**src/rtl/egress_fifo_scheduler.sv**
```systemverilog
// Frame-granular round-robin scheduler draining N ingress FIFO read ports
// onto one egress word handshake; all logic in the rclk domain.
module egress_fifo_scheduler #(
  parameter int N_PORTS         = 4,
  parameter int DATA_W          = 8,
  parameter int MAX_FRAME_WORDS = 1522
) (
  input  logic                            rclk,
  input  logic                            reset,
  input  logic [N_PORTS-1:0]              fifo_empty,
  output logic [N_PORTS-1:0]              fifo_rd_en,
  input  logic [N_PORTS*(DATA_W+1)-1:0]   fifo_rd_data,
  output logic [DATA_W-1:0]               out_data,
  output logic                            out_eof,
  output logic                            out_valid,
  input  logic                            out_ready,
  output logic [$clog2(N_PORTS)-1:0]      grant_id,
  output logic                            busy,
  output logic [15:0]                     frame_cnt,
  output logic                            trunc_err
);

  localparam int GW = $clog2(N_PORTS);
  localparam int SW = DATA_W + 1;
  localparam int CW = $clog2(MAX_FRAME_WORDS + 1);

  typedef enum logic [1:0] {
    IDLE,
    FETCH,
    WAIT,
    SEND
  } state_e;

  state_e              state_q, state_d;
  logic [GW-1:0]       grant_q, grant_d;
  logic [GW-1:0]       last_q, last_d;
  logic [CW-1:0]       wcnt_q, wcnt_d;
  logic [DATA_W-1:0]   data_q, data_d;
  logic                eof_q, eof_d;
  logic                valid_q, valid_d;
  logic                trunc_q, trunc_d;
  logic [15:0]         fcnt_q, fcnt_d;

  logic [GW-1:0]       rr_pick;
  logic                rr_hit;
  logic [GW-1:0]       cand;
  logic [SW-1:0]       slice;
  logic [CW-1:0]       wcnt_inc;

  // First non-empty port strictly after the last frame's owner.
  always_comb begin
    rr_pick = last_q;
    rr_hit  = 1'b0;
    cand    = '0;
    for (int k = 1; k <= N_PORTS; k++) begin
      cand = GW'((int'(last_q) + k) % N_PORTS);
      if (!rr_hit && !fifo_empty[cand]) begin
        rr_pick = cand;
        rr_hit  = 1'b1;
      end
    end
  end

  assign slice    = fifo_rd_data[int'(grant_q)*SW +: SW];
  assign wcnt_inc = wcnt_q + CW'(1);

  always_comb begin
    state_d    = state_q;
    grant_d    = grant_q;
    last_d     = last_q;
    wcnt_d     = wcnt_q;
    data_d     = data_q;
    eof_d      = eof_q;
    valid_d    = valid_q;
    fcnt_d     = fcnt_q;
    trunc_d    = 1'b0;
    fifo_rd_en = '0;
    unique case (state_q)
      IDLE: begin
        if (rr_hit) begin
          grant_d = rr_pick;
          state_d = FETCH;
        end
      end
      FETCH: begin
        if (!fifo_empty[grant_q]) begin
          fifo_rd_en[grant_q] = 1'b1;
          state_d             = WAIT;
        end
      end
      WAIT: begin
        data_d  = slice[DATA_W-1:0];
        eof_d   = slice[DATA_W];
        valid_d = 1'b1;
        wcnt_d  = wcnt_inc;
        if (wcnt_inc == CW'(MAX_FRAME_WORDS) && !slice[DATA_W]) begin
          eof_d   = 1'b1;
          trunc_d = 1'b1;
        end
        state_d = SEND;
      end
      SEND: begin
        if (valid_q && out_ready) begin
          valid_d = 1'b0;
          if (eof_q) begin
            fcnt_d  = fcnt_q + 16'd1;
            last_d  = grant_q;
            wcnt_d  = '0;
            state_d = IDLE;
          end else begin
            state_d = FETCH;
          end
        end
      end
    endcase
  end

  always_ff @(posedge rclk or negedge reset) begin
    if (!reset) begin
      state_q <= IDLE;
      grant_q <= '0;
      last_q  <= GW'(N_PORTS - 1);
      wcnt_q  <= '0;
      data_q  <= '0;
      eof_q   <= 1'b0;
      valid_q <= 1'b0;
      trunc_q <= 1'b0;
      fcnt_q  <= '0;
    end else begin
      state_q <= state_d;
      grant_q <= grant_d;
      last_q  <= last_d;
      wcnt_q  <= wcnt_d;
      data_q  <= data_d;
      eof_q   <= eof_d;
      valid_q <= valid_d;
      trunc_q <= trunc_d;
      fcnt_q  <= fcnt_d;
    end
  end

  assign out_data  = data_q;
  assign out_eof   = eof_q;
  assign out_valid = valid_q;
  assign grant_id  = grant_q;
  assign busy      = (state_q != IDLE);
  assign frame_cnt = fcnt_q;
  assign trunc_err = trunc_q;

endmodule

```
**config.mk**
```make
export PLATFORM = asap7
export DESIGN_NAME = egress_fifo_scheduler
export DESIGN_NICKNAME = d
export VERILOG_FILES = /design/src/rtl/egress_fifo_scheduler.sv
export SDC_FILE = /design/constraint.sdc
export NUM_CORES = 1
export LEC_CHECK = 0
export BUFFER_PORTS_ARGS = -buffer_cell BUFx4_ASAP7_75t_R
export CORE_ASPECT_RATIO = 0.75
export CORE_UTILIZATION = 26
export CORNER = BC
export DETAILED_ROUTE_END_ITERATION = 10
export GPL_TIMING_DRIVEN = 0
export PLACE_DENSITY = 0.55
export SETUP_SLACK_MARGIN = 15.0
export SYNTH_ARGS = -nofsm -noshare
export SYNTH_HDL_FRONTEND = slang
export SYNTH_SLANG_ARGS = --single-unit
```
**constraint.sdc**
```tcl
# times in ps, capacitances in fF
create_clock -name rclk -period 425 [get_ports rclk]
set_clock_uncertainty 5 [all_clocks]
set_input_delay 42.5 -clock rclk [delete_from_list [all_inputs] [get_ports rclk]]
set_output_delay 42.5 -clock rclk [all_outputs]
set_load 3 [all_outputs]
```
== Word level (Yosys, flattened, before mapping) ==
Cells that the tools add are included.

* Word-level logic and storage cells: 86
* Output and inout bits: 34
* Bits in latches: 0
* Input port bits: 43
* Flip-flop bits (word level): 44
* Memory bits (writable): 0
* Memories: 0
* Memory bits (read-only): 0

* Shifts and indexed selects: 1
* Multiplexer cells: 35
* $add $sub $neg: 6
* Bitwise operators: 0
* Equality and inequality tests: 8
* Divide/modulo/power cells: 0
* $mul: 1
* Reductions and logical operators: 20
* Magnitude comparators: 6

{| class="wikitable"
|+ Operators by type and width
! operator !! count
|-
| $shiftx A36 B7 Y9 || 1
|-
| $mux W11 || 2
|-
| $pmux W11 S2 || 1
|-
| $add A16 B1 Y16 const B || 1
|-
| $lt A2 B3 Y1 const B || 5
|-
| $mux W1 || 15
|-
| $mux W2 || 7
|-
| $add A11 B1 Y11 const B || 1
|-
| $eq A11 B11 Y1 const B || 1
|-
| $bmux W1 S2 || 5
|-
| $reduce_and A3 Y1 || 3
|-
| $mux W4 || 2
|-
| $ne A2 B2 Y1 const B || 4
|-
| $pmux W2 S4 || 1
|-
| $logic_and A1 B1 Y1 || 6
|-
| $logic_not A1 Y1 || 6
|-
| $mul A2 B4 Y6 const B || 1
|-
| $add A2 B1 Y2 const B || 2
|-
| $add A2 B2 Y2 const B || 2
|-
| $eq A2 B2 Y1 const B || 2
|-
| $reduce_and A2 Y1 || 2
|-
| $reduce_bool A2 Y1 || 2
|-
| $demux W1 S2 || 1
|-
| $eq A2 B1 Y1 const B || 1
|-
| other kinds (3) || 3
|}

== Longest topological paths before layout ==
Gate-level depths: netlist of run 1.

* Depth in word-level cells: 14
* Mapped depth: 7
* Depth with buffers taken out: 5

== Least setup slack after synthesis of run 1 ==
OpenSTA, ideal clock, no wires.

* Path kind: flip-flop to flip-flop
* Start point: register state_q[1]
* End point: register fcnt_q[9] (netlist: frame_cnt[9])
* Stages on the path, launching flop included: 7
* Setup time: 15.4 ps
* Data arrival time: 206.5 ps
* Data required time: 404.6 ps
* Setup slack: 198.1 ps
* Path through: DFFASRHQNx1 -> BUFx6f -> OR2x2 -> OR5x1 -> OR4x2 -> OR5x1 -> XNOR2x1

* Longest elaborated chain between the ends: 2

{| class="wikitable"
|+ RTL lines
! element !! RTL line !! RTL
|-
| from (decl) || 34 || <nowiki>state_e state_q, state_d;</nowiki>
|-
| from (signal assigned) || 130 || <nowiki>state_q <= state_d;</nowiki>
|-
| $eq A2 B2 Y1 || 78 || <nowiki>unique case (state_q)</nowiki>
|-
| $reduce_and A3 Y1 (no line) || n/a ||
|-
| to (signal assigned) || 138 || <nowiki>fcnt_q <= fcnt_d;</nowiki>
|-
| to (decl) || 42 || <nowiki>logic [15:0] fcnt_q, fcnt_d;</nowiki>
|}

No other way between the ends.
A chain may end at the register's enable or synchronous reset.

== Worst setup path in the final report of run 1 ==
* Start point: register grant_q[0] (netlist: grant_id[0])
* End point: output port fifo_rd_en[2]

* Longest elaborated chain between the ends: 6
* Elaborated cells on any way between the ends: 9

{| class="wikitable"
|+ RTL lines
! element !! RTL line !! RTL
|-
| from (decl) || 35 || <nowiki>logic [GW-1:0] grant_q, grant_d;</nowiki>
|-
| from (signal assigned) || 131 || <nowiki>grant_q <= grant_d;</nowiki>
|-
| $lt A2 B3 Y1 (implied by the code) / $ge A2 B1 Y1 (equally long branches) || 87 || <nowiki>fifo_rd_en[grant_q] = 1'b1;</nowiki>
|-
| $logic_and A1 B1 Y1 (implied by the code) || 87 ||
|-
| $mux W1 (implied by the code) || 87 ||
|-
| $demux W1 S2 || 87 ||
|-
| $mux W4 * || 86 || <nowiki>if (!fifo_empty[grant_q]) begin</nowiki>
|-
| $mux W4 * || 78 ||
|-
| to (decl) || 11 || <nowiki>output logic [N_PORTS-1:0] fifo_rd_en,</nowiki>
|}

Mark *: on every way between the ends. The rest lies on a longest branch, timed or not. The select of a mux whose other input is x is not followed.

==> metrics.txt, run 1 <==
port bufs=76; CTS resizes=0; post-route ant nets=0; CP required=378 ps; Final Hold Fails=0; critical path arrival=233 ps; fraction of synthesized cell area in xor and xnor cells=5.70%; global-route wire length before repair=1410 um; Placeable Area=142 um2; Die W=15.9 um; Slew @ Worst Pin=96.8 ps; crit-path max FO=10; GPL Wtd Cong=0.527; GRT Total Usage=5.59%; post-CTS setup buffer count=0; hold buffer count at CTS=0; asr flop ratio synth=100%; # fillers=705; Syn. warnings=1; post-synthesis simple-gate area fraction=20.6%; LEAKAGE=0.0264 uW; CTS tree=done; DRT Wirelength=884 um; min Tclk post-route=280 ps; synthesized-area fraction occupied by adder cells=0%; fin nets=444; largest net degree at the start of global routing=45; max_cap viols=0; RSZ-0062 raised after global routing=no; Starting Density=26.6%; Setup-failing EPs final=0; Yosys cell types=29; First-pass DRT Iterations=3; number of H-tree levels=2; Yosys reg bits=44; Slew headroom=69.7%; GR Overflow Total=0; number of DRC markers in iteration 0=84; Via density=6.22; post-DP HPWL=667 um; Avg WL per Cell=1.85 um; Die ar.=198 um2; largest family of logic cells by synthesized area=compound AO/OA/AOI/OAI gates; total CTS buffers=5; IR Drop Worst-Case VDD=2.91 mV; critical path capture point type=output port; final setup TNS=0 ps; layout cell share with drive strength beyond 1=41.1%; Primary FF master, synth=DFFASRHQNx1; vias post-DR=2,966; clk slew on worst S/H paths=19 ps; status=finished, final reports clean; Syn Area/Cell=0.138 um2; Post-Syn Area=37.9 um2; area grow syn2layout=33.5%; clk buf depth=2; TritonCTS Sinks=44; Setup CP Type=flip-flop to output port; fmax=3570 MHz; detailed-route DRC error count=0; row cnt=38; Clk Latency, worst-skew pair=44 ps; Ports=77; vias in the first global route=2,906; max-slew violations=0; Overall Power=814 uW; Final period util=66.0%; root buffer cell=BUFx4; Seq/Total Area, Yosys=44.1%; PwrDens=16,100 nW/um2; Die Y=12.4 um; Synth Instances=275; post-synthesis compound-gate area fraction=21.5%; number of diodes=0; Hold Crit Class=input pin to async pin; CP Launch Type=flip-flop
## kinds of logic after synthesis
| kind of cell | Yosys count |
|---|---|
| AO/OA/AOI/OAI | 75 |
| other | 1 |
| buffers and inverters | 59 |
| XOR/XNOR | 13 |
| AND/OR/NAND/NOR | 83 |
| flip-flops | 44 |
## sequential cells by signal (all words and copies together), names as in the netlist
| register | flops |
|---|---|
| out_valid | 1 |
| state_q | 2 |
| grant_id | 2 |
| trunc_err | 1 |
| wcnt_q | 11 |
| out_eof | 1 |
| out_data | 8 |
| frame_cnt | 16 |
| last_q | 2 |
## per-stage QoR
step	area (um2)	utilization (%)	cells	setup slack [ps]	hold slack (ps)
2_1_floorplan	39.7	-	318	198	11.7
3_3_place_gp	49.7	34.9	470	189	41.0
3_5_place_dp	49.7	34.9	470	188	40.8
4_1_cts	50.5	35.5	477	143	7.64
5_1_grt	50.5	35.5	477	135	7.00
6_report	50.5	35.5	477	145	4.35
## path summary, 6_finish.rpt
path / slack [ps] / start / to / cells after the start
worst max-delay path: 145 / grant_id[0] / fifo_rd_en[2] / 6
worst min-delay path: 4 / reset / out_data[5] / 1
worst max register to register: 185 / state_q[1] / frame_cnt[9] / 6
worst min register to register: 41 / frame_cnt[9] / frame_cnt[9] / 2
max in group asynchronous: 359 / reset / last_q[0] / 1
min in group rclk: 14 / out_ready / out_valid / 3
## cell usage in the layout (no fill, tap or decap), types with 3 or more instances in the layout
master and instances:
AO32x1 3, OR5x1 5, OR3x1 6, NAND2x1 11, AO222x2 7, AND2x2 24, XNOR2x1 5, BUFx2 12
OR4x2 4, OA21x2 14, DFFASRHQNx1 44, OA211x2 4, OAI21x1 9, OR2x2 6, NOR2x1 6, XNOR2x2 8
TIEHIx1 44, AOI21x1 3, AO21x1 31, OR4x1 8, AND4x1 3, AND3x1 7, BUFx4 81, INVx1 46
## where the power goes
part / internal (uW) / switching [uW] / leakage (uW)
Clock: 45.7 / 52.1 / 0.000674
Combinational: 248 / 226 / 0.0207
Sequential: 202 / 40.7 / 0.00501
Total: 496 / 318 / 0.0264
## cell type report
cell class / count / area, um2 / area share (%)
Clock buffer: 6 / 0.744 / 1.47
Buffer: 13 / 1.02 / 2.02
Timing Repair Buffer: 76 / 7.76 / 15.3
Sequential cell: 44 / 16.7 / 33.0
Multi-Input combinational cell: 171 / 18.1 / 35.8
Inverter: 46 / 2.01 / 3.98
Tie cell: 44 / 1.92 / 3.81
Tap cell: 76 / 2.22 / 4.39
Clock inverter: 1 / 0.0875 / 0.173
## routing by layer
| layer | up-vias | GRT usage [%] | wire (um) |
|---|---|---|---|
| M1 | 1138 | - | - |
| M2 | 1639 | 14.0 | 392 |
| M4 | 41 | 2.63 | 92 |
| M5 | 0 | 1.60 | 41 |
| M7 | - | 0 | 0 |
| M6 | 0 | 0 | 0 |
| M3 | 148 | 9.42 | 358 |
## synthesized netlist by cell type (6+ instances only)
cell	count	share of area, %
BUFx2	12	2.3
AO21x1	31	7.2
OR4x1	8	2.2
AND3x1	7	1.6
OR3x1	6	1.4
DFFASRHQNx1	44	44
AND2x2	24	5.5
OAI21x1	9	2.8
OA21x2	14	3.8
OR2x2	6	1.4
XNOR2x2	8	3.4
INVx1	46	5.3
AO222x2	7	3.2
NAND2x1	11	2.5
NOR2x1	6	1.4
## worst max-delay path, stage by stage, from the launching register on
cell and delay, ps:
DFFASRHQNx1 44, BUFx2 26, BUFx2 29, OA211x2 24, OA21x2 23, AND4x1 23, BUFx4 20
Note: power is estimated with default switching activity, not from simulation.
==> run 2: changes to the inputs <==
==> constraint.sdc (replaced) <==
# times in ps, capacitances in fF
create_clock -name rclk -period 285 [get_ports rclk]
set_clock_uncertainty 5 [all_clocks]
set_input_delay 28.5 -clock rclk [delete_from_list [all_inputs] [get_ports rclk]]
set_output_delay 28.5 -clock rclk [all_outputs]
set_load 3 [all_outputs]
==> metrics.txt, run 2 (synthesized netlist as in run 1, its figures left out) <==
CP Launch Type=flip-flop; Placeable Area=142 um2 (unchanged); Hold Crit Class=input pin to async pin; critical path capture point type=output port; worst reg2reg path depth=6 (unchanged); row cnt=38 (unchanged); Final period util=91.4%; RSZ-0062 raised after global routing=no; number of DRC markers in iteration 0=79 (-6.0%); Die Y=12.4 um (unchanged); post-route ant nets=0 (unchanged); Slew headroom=69.6% (-0.12 points); largest net degree at the start of global routing=45 (unchanged); power share of the combinational group=58.2% (about the same); global-route wire length before repair=1420 um (+0.14%); Avg WL per Cell=1.85 um (-0.19%); post-DP HPWL=667 um (unchanged); GPL Wtd Cong=0.527 (unchanged); layout cell share with drive strength beyond 1=41.4% (+0.29 points); Slew @ Worst Pin=97.2 ps (+0.375 ps); fmax=3840 MHz; PwrDens=24,000 nW/um2 (+49%); Die ar.=198 um2 (unchanged); clk slew on worst S/H paths=19 ps (about the same); root buffer cell=BUFx4; clk buf depth=2 (unchanged); max-slew violations=0 (unchanged); Final Hold Fails=0 (unchanged); Routed M2 length=397 um (+1.3%); Multi-input gate area=18.1 um2 (unchanged); most common cell after layout, fill and taps aside=BUFx4; vias in the first global route=2,913 (+0.24%); register area=16.7 um2 (unchanged); switching part of the total power=39.1% (about the same); R2R Setup Slk=45 ps (-140 ps); status=finished, final reports clean; max reg flops=16 (unchanged); crit-path max FO=10 (unchanged); number of diodes=0 (unchanged); Ports=77 (unchanged); number of H-tree levels=2 (unchanged); R2R Path Start=state_q[1]; post-CTS setup buffer count=0 (unchanged); IR Drop Worst-Case VDD=4.35 mV (+50%); CP required=252 ps (-126 ps); Seq pwr share=29.8% (about the same); M3 WL=360 um (+0.56%); Setup crit start=grant_id[0]; area grow syn2layout=33.9%; min Tclk post-route=261 ps; GR Overflow Total=0 (unchanged); vias post-DR=2,969 (+0.10%); Internal Pwr Total=741 uW (+49%); Starting Density=26.6% (unchanged); Critical path destination=fifo_rd_en[2]; detailed-route DRC error count=0 (unchanged); max_cap viols=0 (unchanged); DRT Wirelength=886 um (+0.23%); critical path arrival=227 ps (-6 ps); fin nets=446 (+0.45%); total CTS buffers=5 (unchanged); final setup TNS=0 ps (unchanged); CTS tree=done; # fillers=705 (unchanged); Setup-failing EPs final=0 (unchanged); M4 WL=87 um (-5.4%); LEAKAGE=0.0265 uW (+0.41%); GRT Total Usage=5.59% (about the same); NetSw=476 uW (+50%); Die W=15.9 um (unchanged); First-pass DRT Iterations=2 (-1); port bufs=76 (unchanged); smallest hold slack=1.90 ps (-2.45 ps); clock power share=12.0% (about the same); Via density=6.20 (-0.32%); most frequent cells in the layout=81 x BUFx4, 46 x INVx1, 44 x DFFASRHQNx1, 44 x TIEHIx1, 31 x AO21x1; Reg-to-Reg End=frame_cnt[9]; Clk Latency, worst-skew pair=44 ps (about the same); TritonCTS Sinks=44 (unchanged); Setup CP Type=flip-flop to output port
-- run 2: changes by cell type in the layout (fill, tap and decap cells not counted), sizes merged --
cell | previous run | this run
BUF | 95 | 97
-- run 2: final cells by class --
type	instances	share of cell area, %
timing repair buffer	78	15.6
inverter	46	3.97
tie	44	3.80
sequential	44	32.9
buffer	13	2.04
multi-input combinational	171	35.7
clock inverter	1	0.173
tap	76	4.37
clock buffer	6	1.47
-- run 2: timing repair --
action | in CTS | in global routing
setup endpoints to repair | 0 | 4
hold buffers | 2 | 0
endpoints found under the hold margin | 43 | 0
gates resized for setup | 0 | 1
-- run 2: how the worst min path moves through the flow --
stage	depth (start not counted)	end	startpoint	slack, ps
after floorplan	0	last_q[0]	reset	-2
after global placement	2	frame_cnt[9]	frame_cnt[9]	41
after detailed placement	2	frame_cnt[9]	frame_cnt[9]	41
after CTS	2	out_data[5]	reset	5
after global routing	2	wcnt_q[10]	reset	5
final	2	out_data[5]	reset	2
-- run 2: routing by layer --
layer	share of wire, %	GRT usage, %
M7	0	0
M6	0	0
M5	4.6	1.60
M4	9.8	2.55
M3	41	9.47
M2	45	14.1
-- run 2: through the flow --
step	cells	worst slack, ps	total power (uW)	util [%]	instance area (um2)
finish	479	24.5	1220	35.6	50.7
floorplan	318	58.1	893	-	39.7
global route	479	15.4	1270	35.6	50.7
CTS	479	16.8	1230	35.6	50.7
global placement	470	49.0	1080	34.9	49.7
detailed placement	470	48.5	1080	34.9	49.7
-- run 2: critical path, stage by stage (launching register included) --
cell and delay (ps):
DFFASRHQNx1 44, BUFx2 26, BUFx3 24, OA211x2 22
OA21x2 23, AND4x1 23, BUFx4 20
-- run 2: power groups by stage --
stage               Sequential (uW)  Clock [uW]  Combinational, uW
detailed placement              368           0                712
CTS                             362         149                715
global placement                367           0                709
global route                    368         155                747
finish                          362         146                709
floorplan                       359           0                534
